==> config.mk <==
export PLATFORM = ihp-sg13g2
export DESIGN_NAME = clk_div_bank
export DESIGN_NICKNAME = d
export VERILOG_FILES = /design/src/rtl/clk_div_bank.sv
export SDC_FILE = /design/constraint.sdc
export NUM_CORES = 1
export LEC_CHECK = 0
export BUFFER_PORTS_ARGS = -buffer_cell sg13g2_buf_4
export CAP_MARGIN = 20
export CORE_MARGIN = 20
export CORE_UTILIZATION = 50
export DETAILED_ROUTE_END_ITERATION = 16
export GPL_TIMING_DRIVEN = 0
export MAX_ROUTING_LAYER = Metal4
export PLACE_DENSITY = 0.68
export SYNTH_ARGS = -nofsm -noshare
export SYNTH_HDL_FRONTEND = slang
export SYNTH_SLANG_ARGS = --single-unit
export TNS_END_PERCENT = 10
==> constraint.sdc <==
create_clock -name ext_clk -period 4.6 [get_ports ext_clk]
set_input_delay 0.23 -clock ext_clk [delete_from_list [all_inputs] [get_ports ext_clk]]
set_output_delay 0.23 -clock ext_clk [all_outputs]
set_load 0.02 [all_outputs]
==> src/rtl/clk_div_bank.sv <==
// Bank of runtime-programmable clock dividers driven from one oscillator.
// Each channel holds a registered divided clock and a period-start strobe; ratio changes land on period boundaries.
module clk_div_bank #(
  parameter int CHANNELS = 4,
  parameter int DIV_W    = 8,
  parameter int DIV_INIT = 5,
  parameter int CH_W     = (CHANNELS > 1) ? $clog2(CHANNELS) : 1
) (
  input  logic                ext_clk,
  input  logic                ext_reset,
  input  logic [CHANNELS-1:0] ch_en,
  input  logic                sync_restart,
  input  logic                cfg_we,
  input  logic [CH_W-1:0]     cfg_ch,
  input  logic [DIV_W-1:0]    cfg_div,
  output logic                cfg_ack,
  output logic                cfg_err,
  output logic [CHANNELS-1:0] pending,
  output logic [CHANNELS-1:0] clk_out,
  output logic [CHANNELS-1:0] tick
);

  localparam logic [DIV_W-1:0] DIV_RST = DIV_W'(DIV_INIT);

  logic cfg_ok;

  assign cfg_ok = (cfg_div >= DIV_W'(2)) && (int'(cfg_ch) < CHANNELS);

  always_ff @(posedge ext_clk or posedge ext_reset) begin
    if (ext_reset) begin
      cfg_ack <= 1'b0;
      cfg_err <= 1'b0;
    end else begin
      cfg_ack <= cfg_we && cfg_ok;
      cfg_err <= cfg_we && !cfg_ok;
    end
  end

  for (genvar i = 0; i < CHANNELS; i++) begin : g_ch
    logic [DIV_W-1:0] cnt;
    logic [DIV_W-1:0] cnt_inc;
    logic [DIV_W-1:0] div_act;
    logic [DIV_W-1:0] div_pend;
    logic [DIV_W-1:0] hi;
    logic             pend;
    logic             run;
    logic             clk_q;
    logic             tick_q;
    logic             wr;
    logic             wrap;

    assign wr      = cfg_we && cfg_ok && (cfg_ch == CH_W'(i));
    assign hi      = div_act - (div_act >> 1);
    assign cnt_inc = cnt + DIV_W'(1);
    assign wrap    = (cnt == div_act - DIV_W'(1));

    always_ff @(posedge ext_clk or posedge ext_reset) begin
      if (ext_reset) begin
        cnt      <= '0;
        div_act  <= DIV_RST;
        div_pend <= DIV_RST;
        pend     <= 1'b0;
        run      <= 1'b0;
        clk_q    <= 1'b0;
        tick_q   <= 1'b0;
      end else begin
        if (!ch_en[i]) begin
          run    <= 1'b0;
          cnt    <= '0;
          clk_q  <= 1'b0;
          tick_q <= 1'b0;
          if (!run && pend) begin
            div_act <= div_pend;
            pend    <= 1'b0;
          end
        end else if (!run || sync_restart || wrap) begin
          // Every period start (first start, restart, wrap) is where a pending ratio takes over.
          run    <= 1'b1;
          cnt    <= '0;
          clk_q  <= 1'b1;
          tick_q <= 1'b1;
          if (pend) begin
            div_act <= div_pend;
            pend    <= 1'b0;
          end
        end else begin
          cnt    <= cnt_inc;
          clk_q  <= (cnt_inc < hi);
          tick_q <= 1'b0;
        end
        // A write on the same edge only latches; it overrides any apply above.
        if (wr) begin
          div_pend <= cfg_div;
          pend     <= 1'b1;
        end
      end
    end

    assign pending[i] = pend;
    assign clk_out[i] = clk_q;
    assign tick[i]    = tick_q;
  end

endmodule

Word-level counts from Yosys, hierarchy flattened:

Cells that the tools add are included.

* flip-flop bits (word level): 114
* bits of input ports: 18
* output and inout bits: 14
* logic and storage cells: 170

* add/subtract/negate cells: 12
* $lt $le $gt $ge: 5
* eq/ne operators: 19
* mux-type cells: 64
* reduce and logical (&&, ||, !) cells: 40

Operators by type and width (number)
* 2-to-1 mux 8 bit: 24
* 2-to-1 mux 1 bit: 40
* adder 8 x 1 -> 8 bit (second input constant): 4
* == test 8 bit: 4
* less-than comparator 8 bit: 4
* subtractor 8 x 1 -> 8 bit (second input constant): 4
* subtractor 8 x 7 -> 8 bit: 4
* inequality test 2 x 1 -> 1 bit (second input constant): 8
* inequality test 3 x 1 -> 1 bit (second input constant): 4
* AND reduction 3 bit: 4
* nonzero test 3 bit: 4
* logical AND 1 bit: 10
* greater-or-equal comparator 8 x 2 -> 1 bit (second input constant): 1
* logical OR 1 bit: 8
* AND reduction 2 bit: 4
* nonzero test 2 bit: 4
* zero test 1 bit: 5
* == test 2 bit (second input constant): 2
* == test 2 x 1 -> 1 bit (second input constant): 1
* zero test 2 bit: 1

Longest topological paths before layout:

Gate-level depths: netlist of the first run.

* word-level depth: 6
* depth in mapped cells: 9
* mapped depth without buffers: 7

Worst setup path after synthesis of the first run:

No wires, ideal clock.

* path kind: register to register
* from: reg g_ch[0].div_act[0]
* to: reg g_ch[0].div_act[1]
* setup time: 0.122 ns
* arrival time: 1.250 ns
* slack: 3.228 ns
* cell stages (with the launch flop): 10
* buffers on the path: 2
* period minus slack after synthesis: 1.372 ns
* cell sequence: dfrbpq_1 buf_16 nand2b_2 nor4_2 nor2_1 a221oi_1 a221oi_1 o21ai_1 buf_4 mux2_1

* longest elaborated chain between the ends: 5

RTL lines
* start, declared: RTL line 42 `logic [DIV_W-1:0] div_act;`
* start signal, assigned: RTL line 73 `div_act <= div_pend;`
* start signal, assigned: RTL line 83 `div_act <= div_pend;`
* subtractor 8 x 1 -> 8 bit: RTL line 55 `assign wrap = (cnt == div_act - DIV_W'(1));`
* == test 8 bit: RTL line 55
* logical OR 1 bit: RTL line 76 `end else if (!run || sync_restart || wrap) begin`
* inequality test 2 x 1 -> 1 bit (no source line)
* AND reduction 3 bit (no source line)

No other way between the ends.
A chain may end at the register's enable or synchronous reset.

Worst setup path after layout of the first run:

* from: reg g_ch[3].div_act[5]
* to: reg g_ch[3].div_act[7]

* longest elaborated chain between the ends: 5

RTL lines (RTL line)
* start, declared: 42
* start signal, assigned: 73
* start signal, assigned: 83
* subtractor 8 x 1 -> 8 bit: 55
* == test 8 bit: 55
* logical OR 1 bit: 76
* inequality test 2 x 1 -> 1 bit (no source line)
* AND reduction 3 bit (no source line)

No other way between the ends.

==> results.cfg, run 1 <==
[run_status]
status = finished, violations left
violations = max-fanout violations

[clock_tree]
cts_buffers = 49
clk_latency_ns = 0.37
cts_tree = done
clkTransAtPathRegs_ns = 0.02
cts_resized = 0
clockRootBuffer = buf_8
htreeDepth = 5
clockBufferDepth = 3
clock_sinks = 114

[hold_path]
min_to = g_ch[1].tick_q
hp-start = ch_en[1]
hp-class = in2reg
hold_depth = 2

[die]
pin_count = 32
coreArea_mm2 = 0.02485
fp.dieW_um = 200.9
placementRows = 41
die_y_um = 200.9
start_util_pct = 52.13
taps = 0
die_area_mm2 = 0.04038

[synth]
synth_top_area_cell = dfrbpq_1
yosysUniqueCellTypes = 38
synth-seq-cells = 114
synth-seq-area-share_pct = 43.12
ys_top_cells_by_area = dfrbpq_1 43%, mux2_1 9.0%, o21ai_1 3.7%, nor2_1 3.6%, xnor2_1 3.5%
synthCells = 798
syn_avg_cell_area_um2 = 16.23
syn_nets = 816
syn-cell-area_mm2 = 0.01295
synth_top_cell_area_share_pct = 43.12
yosys_warnings = 1

[placement]
gp_congestion = 0.6199
io_buffer_count = 31
dpl.hpwl_um = 17190

[critical_path]
crit_path_start_kind = register
arrival_ns = 2.01
r2r-end = g_ch[3].div_act[7]
r2r-start = g_ch[3].div_act[5]
crit_fanout = 8
worstRegToRegCells = 10
r2r_setup_slack_ns = 2.83
worstSetupPathType = reg2reg
critPathRequiredTime_ns = 4.84
worstSetupEndpointType = register

[routing]
routed_via_density = 6.372
route.antenna.remaining_nets = 0
totalWireLength_um = 23450
drtIter0Drc = 517
wl_per_cell_um = 24.92
drtPass1Iterations = 5
drc = 0
vias = 5996

[timing]
fin_tns_setup_ns = 0
finalHoldViolCount = 0
slew_violations = 0
min_period_ns = 1.770
skew_ns = 0.005550
tightest_slew_ns = 0.2942
fin_crit_sh_pct = 38.48
maxSlewHeadroom_pct = 88.27
rsz0062_at_grt = no
max_freq_mhz = 565.0
drv_fanout = 1
setup_viol_count_final = 0

[global_routing]
grt-ovfl-total = 0
grt_most_used_layer = Metal2
grt_pass1_vias = 6013
antenna_found_initial = 0
grt_use_metal3_pct = 11.91
grt_max_degree = 17
use_metal2_pct = 20.78
grt.metal4_usage_pct = 0.1219
grt_pass1_wl_um = 37880
grt_usage_pct = 11.02

[finish]
syn2layout_area_growth_pct = 18.56
final.fill_count = 1259
antenna_cells = 0
fin_util_pct = 61.80
layout.cells.most_common_list = 114 x dfrbpq_1, 87 x buf_1, 64 x nor2_1, 64 x mux2_1, 53 x o21ai_1
fin_nets = 947
final_common_cell = dfrbpq_1
drive_gt1_share_pct = 15.09

[power_and_ir_drop]
leakage_uw = 0.7097
power_density_mw_per_mm2 = 262.3
max-vdd-ir-drop_uv = 4280

[flow_run]
maxCapViolations = 0
==> cell families after synthesis <==
kind of cell           after synthesis  share of synthesized area (%)
flip-flops                         114                          43.12
buffers and inverters              113                          8.476
XOR/XNOR                            57                          6.389
AO/OA/AOI/OAI                      129                          10.18
AND/OR/NAND/NOR                    320                          22.71
multiplexers                        65                          9.121
==> worst max-delay path by stage <==
stage | to | slack (ns) | startpoint
5_1_grt | g_ch[3].div_act[7] | 2.68 | g_ch[3].div_act[5]
3_3_place_gp | g_ch[1].cnt[1] | 1.40 | ext_reset
3_5_place_dp | g_ch[3].div_act[7] | 2.81 | g_ch[3].div_act[5]
4_1_cts | g_ch[3].div_act[7] | 2.80 | g_ch[3].div_act[5]
2_1_floorplan | cfg_ack | 2.21 | ext_reset
6_report | g_ch[3].div_act[7] | 2.83 | g_ch[3].div_act[5]
==> critical path: stages, from the launching register on <==
cell	delay (ns)
dfrbpq_1	0.17
buf_4	0.08
buf_1	0.17
nor2b_1	0.18
or2_1	0.10
nand4_1	0.13
a221oi_1	0.32
a21oi_2	0.15
nor2_2	0.09
buf_8	0.10
mux2_1	0.16
==> state kept, by name, summed over array words and instances, names as in the netlist <==
name	cells
g_ch.pend	4
cfg_ack	1
g_ch.div_act	32
g_ch.tick_q	4
g_ch.cnt	32
g_ch.div_pend	32
cfg_err	1
g_ch.clk_q	4
g_ch.run	4
==> area by class of cell <==
class	count	area (um^2)	share of cell area, %
Clock inverter	14	76.20	0.4963
Clock buffer	49	1504	9.796
Inverter	28	156.0	1.016
Sequential cell	114	5585	36.37
Buffer	85	941.7	6.133
Multi-Input combinational cell	571	6269	40.82
Timing Repair Buffer	80	823.7	5.365
==> Yosys cell counts <==
master / count
buf_2: 21
nand3b_1: 7
buf_16: 1
a21oi_2: 2
nand3_1: 33
or2_1: 13
nand2b_2: 3
a21o_1: 7
nor4_1: 7
nor3_2: 4
a22oi_1: 17
and3_1: 7
nand2b_1: 26
inv_1: 26
buf_1: 40
a21oi_1: 35
a221oi_1: 15
and4_1: 5
nand2_1: 41
xnor2_1: 31
mux2_2: 1
mux2_1: 64
o21ai_1: 53
buf_4: 14
nor3_1: 28
buf_8: 9
nand4_1: 13
nor4_2: 2
or3_1: 3
nor2_1: 64
or2_2: 1
and2_1: 14
dfrbpq_1: 114
nor2_2: 2
inv_2: 2
xor2_1: 26
or4_1: 5
nor2b_1: 42
==> per-stage QoR <==
step / instances / cell area, um^2 / worst slack, ns / total power, uW / hold WS (ns)
2_1_floorplan: 798 / 12950 / 2.207 / 2372 / 0.2623
3_3_place_gp: 829 / 13400 / 1.397 / 2516 / 0.2715
3_5_place_dp: 876 / 13740 / 2.807 / 2567 / 0.2764
4_1_cts: 940 / 15340 / 2.800 / 4032 / 0.005720
5_1_grt: 941 / 15360 / 2.677 / 4189 / 0.01215
6_report: 941 / 15360 / 2.830 / 4028 / 0.03069
==> routing by layer <==
metal,vias to the layer above,routed length [um]
Metal5,-,0
Metal2,2730,12760
Metal3,182,9778
Metal4,0,908
Metal1,3084,-
==> power by group <==
part	internal, uW	total, uW	switching (uW)
clock network	1040	1460	418
registers	1570	1630	56.0
logic	476	945	469
total	3080	4030	943
==> what timing repair did <==
action / 4_1_cts / 5_1_grt
hold endpoints to repair: 1 / 1
hold buffers: 1 / 1
setup buffers: 0 / 0
(Power assumes the default switching activity.)
==> inputs of run 2 (changes only) <==
Clock period 4.6 ns to 1.7 ns, I/O delays scaled along.
==> run 2 against run 1 <==
  * The flow still finishes with violations (max-fanout violations)
  * Setup slack worse by 2.8 ns
  * Global-route usage down 0.30 points
  * Clock skew down 0.0017 ns
  * First-iteration DRC count down 28%
  * Sequential power rose to 2.7 times the previous value
  * Utilization up 1.3 points
  * Critical path type unchanged
  * Largest cell class unchanged
  * Largest power group unchanged
  * Highest routed layer unchanged
==> results.cfg, run 2 (synthesized netlist as in run 1, its figures left out) <==
[critical_path]
path_common_cell = buf_2
worstSetupEndpointType = register
crit_path_start_kind = register
crit_buf_inv = 4
arrival_ns = 1.87
r2r-end = g_ch[1].div_act[3]
crit_fanout = 8
crit_slowest_cell = nand3b_1
worstRegToRegCells = 11
endpoint = g_ch[1].div_act[3]
r2r-start = g_ch[1].div_act[0]
critPathMaxStageDelay_ns = 0.21
r2r_setup_slack_ns = 0.07
crit_chain = buf_8, buf_2, nand3b_1, nor3_2, o21ai_1, a221oi_1, buf_2, nand4_1, nor2b_1, buf_4, mux2_1
critPathRequiredTime_ns = 1.94
worstSetupPathType = reg2reg
worstSetupStartpoint = g_ch[1].div_act[0]
path_depth = 11
crit_family = simple AND/OR/NAND/NOR gates

[clock_tree]
htreeDepth = 5
clock_sinks = 114
cts_tree = done
clk_latency_ns = 0.37
clkTransAtPathRegs_ns = 0.02
cts_buffers = 49
clockBufferDepth = 3
clockRootBuffer = buf_8

[global_routing]
antenna_found_initial = 0
grt_pass1_vias = 5973
grt_pass1_wl_um = 37130
grt_usage_pct = 10.73
grt_max_degree = 17
grt-ovfl-total = 0

[power_and_ir_drop]
max-vdd-ir-drop_uv = 8120
p_total_uw = 10950
leakage_uw = 0.7035
power_density_mw_per_mm2 = 697.9

[placement]
io_buffer_count = 31
place_area_mm2 = 0.01374
gp_congestion = 0.6208
post-place-ws_ns = -0.06315
dpl.hpwl_um = 16550

[timing]
fin_tns_setup_ns = 0
worst_slack_ns = 0.06741
min_period_ns = 1.633
maxSlewHeadroom_pct = 89.13
skew_ns = 0.003881
setup_viol_count_final = 0
fin_crit_sh_pct = 96.03
max_freq_mhz = 612.5
drv_fanout = 1
slew_violations = 0
tightest_slew_ns = 0.2725
finalHoldViolCount = 0

[finish]
final_common_cell = dfrbpq_1
top_regs = g_ch.cnt: 32 flops, g_ch.div_act: 32 flops, g_ch.div_pend: 32 flops
drive_gt1_share_pct = 17.00
final_area_mm2 = 0.01569
syn2layout_area_growth_pct = 21.13
antenna_cells = 0
fin_nets = 965
fin_util_pct = 63.14
layout.cells.most_common_list = 114 x dfrbpq_1, 79 x buf_1, 64 x mux2_1

[routing]
drtPass1Iterations = 4
drtIter0Drc = 370
route.antenna.remaining_nets = 0
drc = 0
wl_per_cell_um = 23.90
routed_via_density = 6.268
totalWireLength_um = 22920
vias = 6011

[die]
start_util_pct = 52.13
placementRows = 41
coreArea_mm2 = 0.02485
die_area_mm2 = 0.04038
taps = 0
fp.dieW_um = 200.9
die_y_um = 200.9
pin_count = 32

[flow_run]
maxCapViolations = 0

[hold_path]
hp-class = in2reg
hp-start = sync_restart

[run_status]
violations = max-fanout violations
status = finished, violations left
run 2: cell types whose count changed in the layout (fill, tap and decap cells not counted), moves of 2 or more:
cell / previous run / this run
dlygate4sd3_1: 2 / 16
inv_1: 40 / 38
inv_2: 2 / 4
nor4_2: 2 / 5
buf_2: 21 / 33
nor4_1: 7 / 4
buf_1: 87 / 79
run 2: worst min-delay path by stage:
| stage | end | slack [ns] | cells past startpoint |
|---|---|---|---|
| 2_1_floorplan | g_ch[0].div_pend[0] | 0.17 | 1 |
| 3_3_place_gp | g_ch[0].run | 0.24 | 2 |
| 3_5_place_dp | g_ch[0].run | 0.24 | 2 |
| 4_1_cts | g_ch[3].pend | 0.03 | 4 |
| 5_1_grt | g_ch[0].div_pend[3] | 0.06 | 3 |
| 6_report | g_ch[1].pend | 0.05 | 4 |
run 2: metal layers:
metal / global-route usage (%) / wire length [um] / up-vias
Metal4: 0.08863 / 579 / 0
Metal2: 19.79 / 12570 / 2747
Metal5: - / 0 / -
Metal3: 11.96 / 9772 / 130
Metal1: - / - / 3134
run 2: where the power goes:
part / internal [uW] / switching, uW
registers: 4250 / 145
logic: 1340 / 1280
clock network: 2810 / 1130
run 2: through the flow:
stage | std cells | hold slack (ns)
final | 959 | 0.05370
after global routing | 959 | 0.05811
after CTS | 956 | 0.03068
after detailed placement | 876 | 0.2426
after global placement | 829 | 0.2403
after floorplan | 798 | 0.1663
run 2: layout make-up:
class,count,area (um^2)
Buffer,85,941.7
Clock buffer,49,1504
Clock inverter,14,76.20
Fill cell,1204,9159
Inverter,28,159.7
Multi-Input combinational cell,571,6318
Sequential cell,114,5585
Timing Repair Buffer,98,1103
run 2: worst min-delay path: cells and delay by family:
family / cells / cell delay, ns
AO/OA/AOI/OAI: 3 / 0.19
buffers and inverters: 1 / 0.10
run 2: what timing repair did:
action / CTS / global route
hold buffers: 16 / 0
gates resized for setup: 1 / 17
setup endpoints to repair: 11 / 60
endpoints found under the hold margin: 48 / 0
pin swaps: 2 / 4
setup buffers: 1 / 3
==> inputs of run 3 (changes only) <==
Settings changed: ABC_AREA set to 1, BUFFER_PORTS_ARGS -buffer_cell sg13g2_buf_4 to unset, DONT_BUFFER_PORTS set to 1, PLACE_DENSITY 0.68 to 0.67.
==> run 3 against run 2 <==
  * The flow still finishes with violations (max-fanout violations)
  * Area after synthesis fell by 9.4%
  * Sequential share of layout area grew 3.7 points
  * Largest power group unchanged
  * Maximum frequency down 1.2%
  * Critical endpoint is now g_ch[3].clk_q
  * Routed wire length decreased by 12%
==> results.cfg, run 3 <==
[synth]
synthCells = 801
syn_nets = 819
synth_top_area_cell = dfrbpq_1
synth-seq-area-share_pct = 47.62
syn_avg_cell_area_um2 = 14.64
synth_most_common_cell = nand2_1
synth-main-ff-cell = dfrbpq_1
ys_top_cells_by_area = dfrbpq_1 48%, nand2_1 11%, xnor2_1 8.4%, nand3_1 4.9%, nor2_1 4.4%
yosys_warnings = 1
synth-seq-cells = 114
synthTopCellsByCount = 182 x nand2_1, 114 x dfrbpq_1, 85 x inv_1
syn-cell-area_mm2 = 0.01173
yosysUniqueCellTypes = 29
synth_top_cell_area_share_pct = 47.62

[power_and_ir_drop]
pwr-share-clk_pct = 39.4
pwr-share-seq_pct = 44.0
switchingPower_uw = 2208
comb_power_share_pct = 16.6
max-vdd-ir-drop_uv = 7008
p_total_uw = 9942
internal_power_uw = 7733
power_density_mw_per_mm2 = 698.5
leakage_uw = 0.6190
power.share.switching_pct = 22.21

[global_routing]
antenna_found_initial = 0
grt_usage_pct = 10.31
grt_pass1_vias = 5622
grt_pass1_wl_um = 33020
grt_max_degree = 17
grt-ovfl-total = 0

[run_status]
status = finished, violations left
violations = max-fanout violations

[clock_tree]
clockRootBuffer = buf_8
clk_latency_ns = 0.36
htreeDepth = 5
clockBufferDepth = 3
clock_sinks = 114
clkTransAtPathRegs_ns = 0.02
cts_buffers = 49
cts_tree = done

[timing]
finalHoldViolCount = 0
hold_ws_ns = 0.02001
max_freq_mhz = 604.9
fin_crit_sh_pct = 97.24
min_period_ns = 1.653
tightest_slew_ns = 0.2623
drv_fanout = 1
slew_violations = 0
maxSlewHeadroom_pct = 89.54
setup_viol_count_final = 0
rsz0062_at_grt = yes
skew_ns = 0.007029
fin_tns_setup_ns = 0

[finish]
regArea_mm2 = 0.005597
multi_input_area_mm2 = 0.005253
final_common_cell = nand2_1
fin_util_pct = 63.25
final_cells = 945
drive_gt1_share_pct = 14.92
final.fill_count = 1134
antenna_cells = 0
fin_nets = 951
layout.cells.most_common_list = 165 x nand2_1, 107 x dfrbpq_1, 96 x inv_1
top_regs = g_ch.cnt: 32 flops, g_ch.div_act: 32 flops, g_ch.div_pend: 32 flops
syn2layout_area_growth_pct = 21.35

[critical_path]
path_common_cell = buf_1
crit_family = buffers and inverters
critPathMaxStageDelay_ns = 0.19
crit_buf_inv = 10
worstSetupPathType = reg2reg
arrival_ns = 1.89
crit_chain = buf_8, xnor2_1, buf_1, buf_1, buf_1, buf_1, buf_1, buf_1, buf_1, buf_1, buf_1, nand3_1, nand3_1, nand3_1, nand3_1, nand2_1, nand2_1, nand2_1, a21oi_1
worstSetupEndpointType = register
crit_path_start_kind = register
crit_fanout = 8
critPathRequiredTime_ns = 1.94
crit_slowest_cell = dfrbpq_2

[routing]
drc = 0
drtIter0Drc = 273
vias = 5415
routed_via_density = 5.730
route.antenna.remaining_nets = 0
wl_per_cell_um = 21.45
drtPass1Iterations = 5
totalWireLength_um = 20270

[die]
fp.dieW_um = 193.2
die_area_mm2 = 0.03731
start_util_pct = 52.12
taps = 0
die_y_um = 193.2
placementRows = 39
pin_count = 32
coreArea_mm2 = 0.02250

[placement]
io_buffer_count = 0
dpl.hpwl_um = 14470
gp_congestion = 0.6376
placedCellCount = 835

[hold_path]
hp-class = in2reg

[flow_run]
maxCapViolations = 0
[run 3: cell types whose count changed in the layout (fill, tap and decap cells not counted), moves of 26 or more]
cell,delta
inv_1,+58
nand2_2,+37
nand3_1,+30
mux2_1,-64
xnor2_1,+37
nor2b_1,-26
nand2_1,+125
buf_4,-40
[run 3: path summary, 6_finish.rpt]
kind                       depth (start not counted)                 from             endpoint  slack, ns
max in group asynchronous                          5            ext_reset  g_ch[0].div_pend[4]       0.98
min in group asynchronous                          3            ext_reset       g_ch[3].cnt[5]       0.13
max                                               19   g_ch[3].div_act[0]        g_ch[3].clk_q       0.05
min                                                3            cfg_ch[0]  g_ch[3].div_pend[3]       0.02
min reg2reg                                        2  g_ch[3].div_pend[7]   g_ch[3].div_act[7]       0.28
max reg2reg                                       19   g_ch[3].div_act[0]        g_ch[3].clk_q       0.05
[run 3: layout make-up]
type	instances	share of cell area, %
flip-flops and latches	114	39.33
plain buffers	38	3.149
repair buffers	83	5.966
clock buffers	49	10.57
inverters	89	3.544
multi-input cells	558	36.91
clock inverters	14	0.5354
[run 3: power groups by stage]
stage	Combinational, uW	Clock [uW]	Sequential [uW]
final	1650	3910	4370
after global routing	1830	4100	4410
after CTS	1530	3950	4360
after detailed placement	1460	0	4380
after global placement	1390	0	4380
after floorplan	1220	0	4330
[run 3: metrics by stage]
stage	cell area [um^2]	setup WS [ns]
final	14230	0.04692
after detailed placement	11980	-0.2304
after global placement	11730	0.03106
after CTS	13960	-0.01435
after global routing	14230	-0.07805
after floorplan	11730	0.3246
[run 3: worst register-to-register path: cells and delay by family (launching register included)]
kind	cells	stage delay, ns
buffers and inverters	10	0.74
and+or+nand+nor	7	0.42
DFF	1	0.19
xor gates and xnor gates	1	0.11
AOI/OAI and AO/OA	1	0.07
[run 3: kinds of logic (layout without fill, tap and decap cells)]
family          Yosys count  in the layout  share of synthesized area [%]
flops                   114            114                          47.62
simple gates            407            407                          28.51
xor+xnor                 76             76                          9.406
compound gates           75             75                          6.016
buf+inv                 129            273                          8.447
[run 3: metal layers]
layer	routed length (um)	vias up	track usage [%]
Metal2	11110	2397	18.33
Metal5	0	-	-
Metal4	580	0	0.2170
Metal3	8579	108	11.93
Metal1	-	2910	-
[run 3: what timing repair did]
| action | in CTS | in global routing |
|---|---|---|
| hold buffers | 17 | 0 |
| setup endpoints to repair | 25 | 41 |
| setup buffers | 11 | 24 |
| endpoints found under the hold margin | 51 | 0 |
| gates resized for setup | 10 | 40 |
| pin swaps | 8 | 22 |
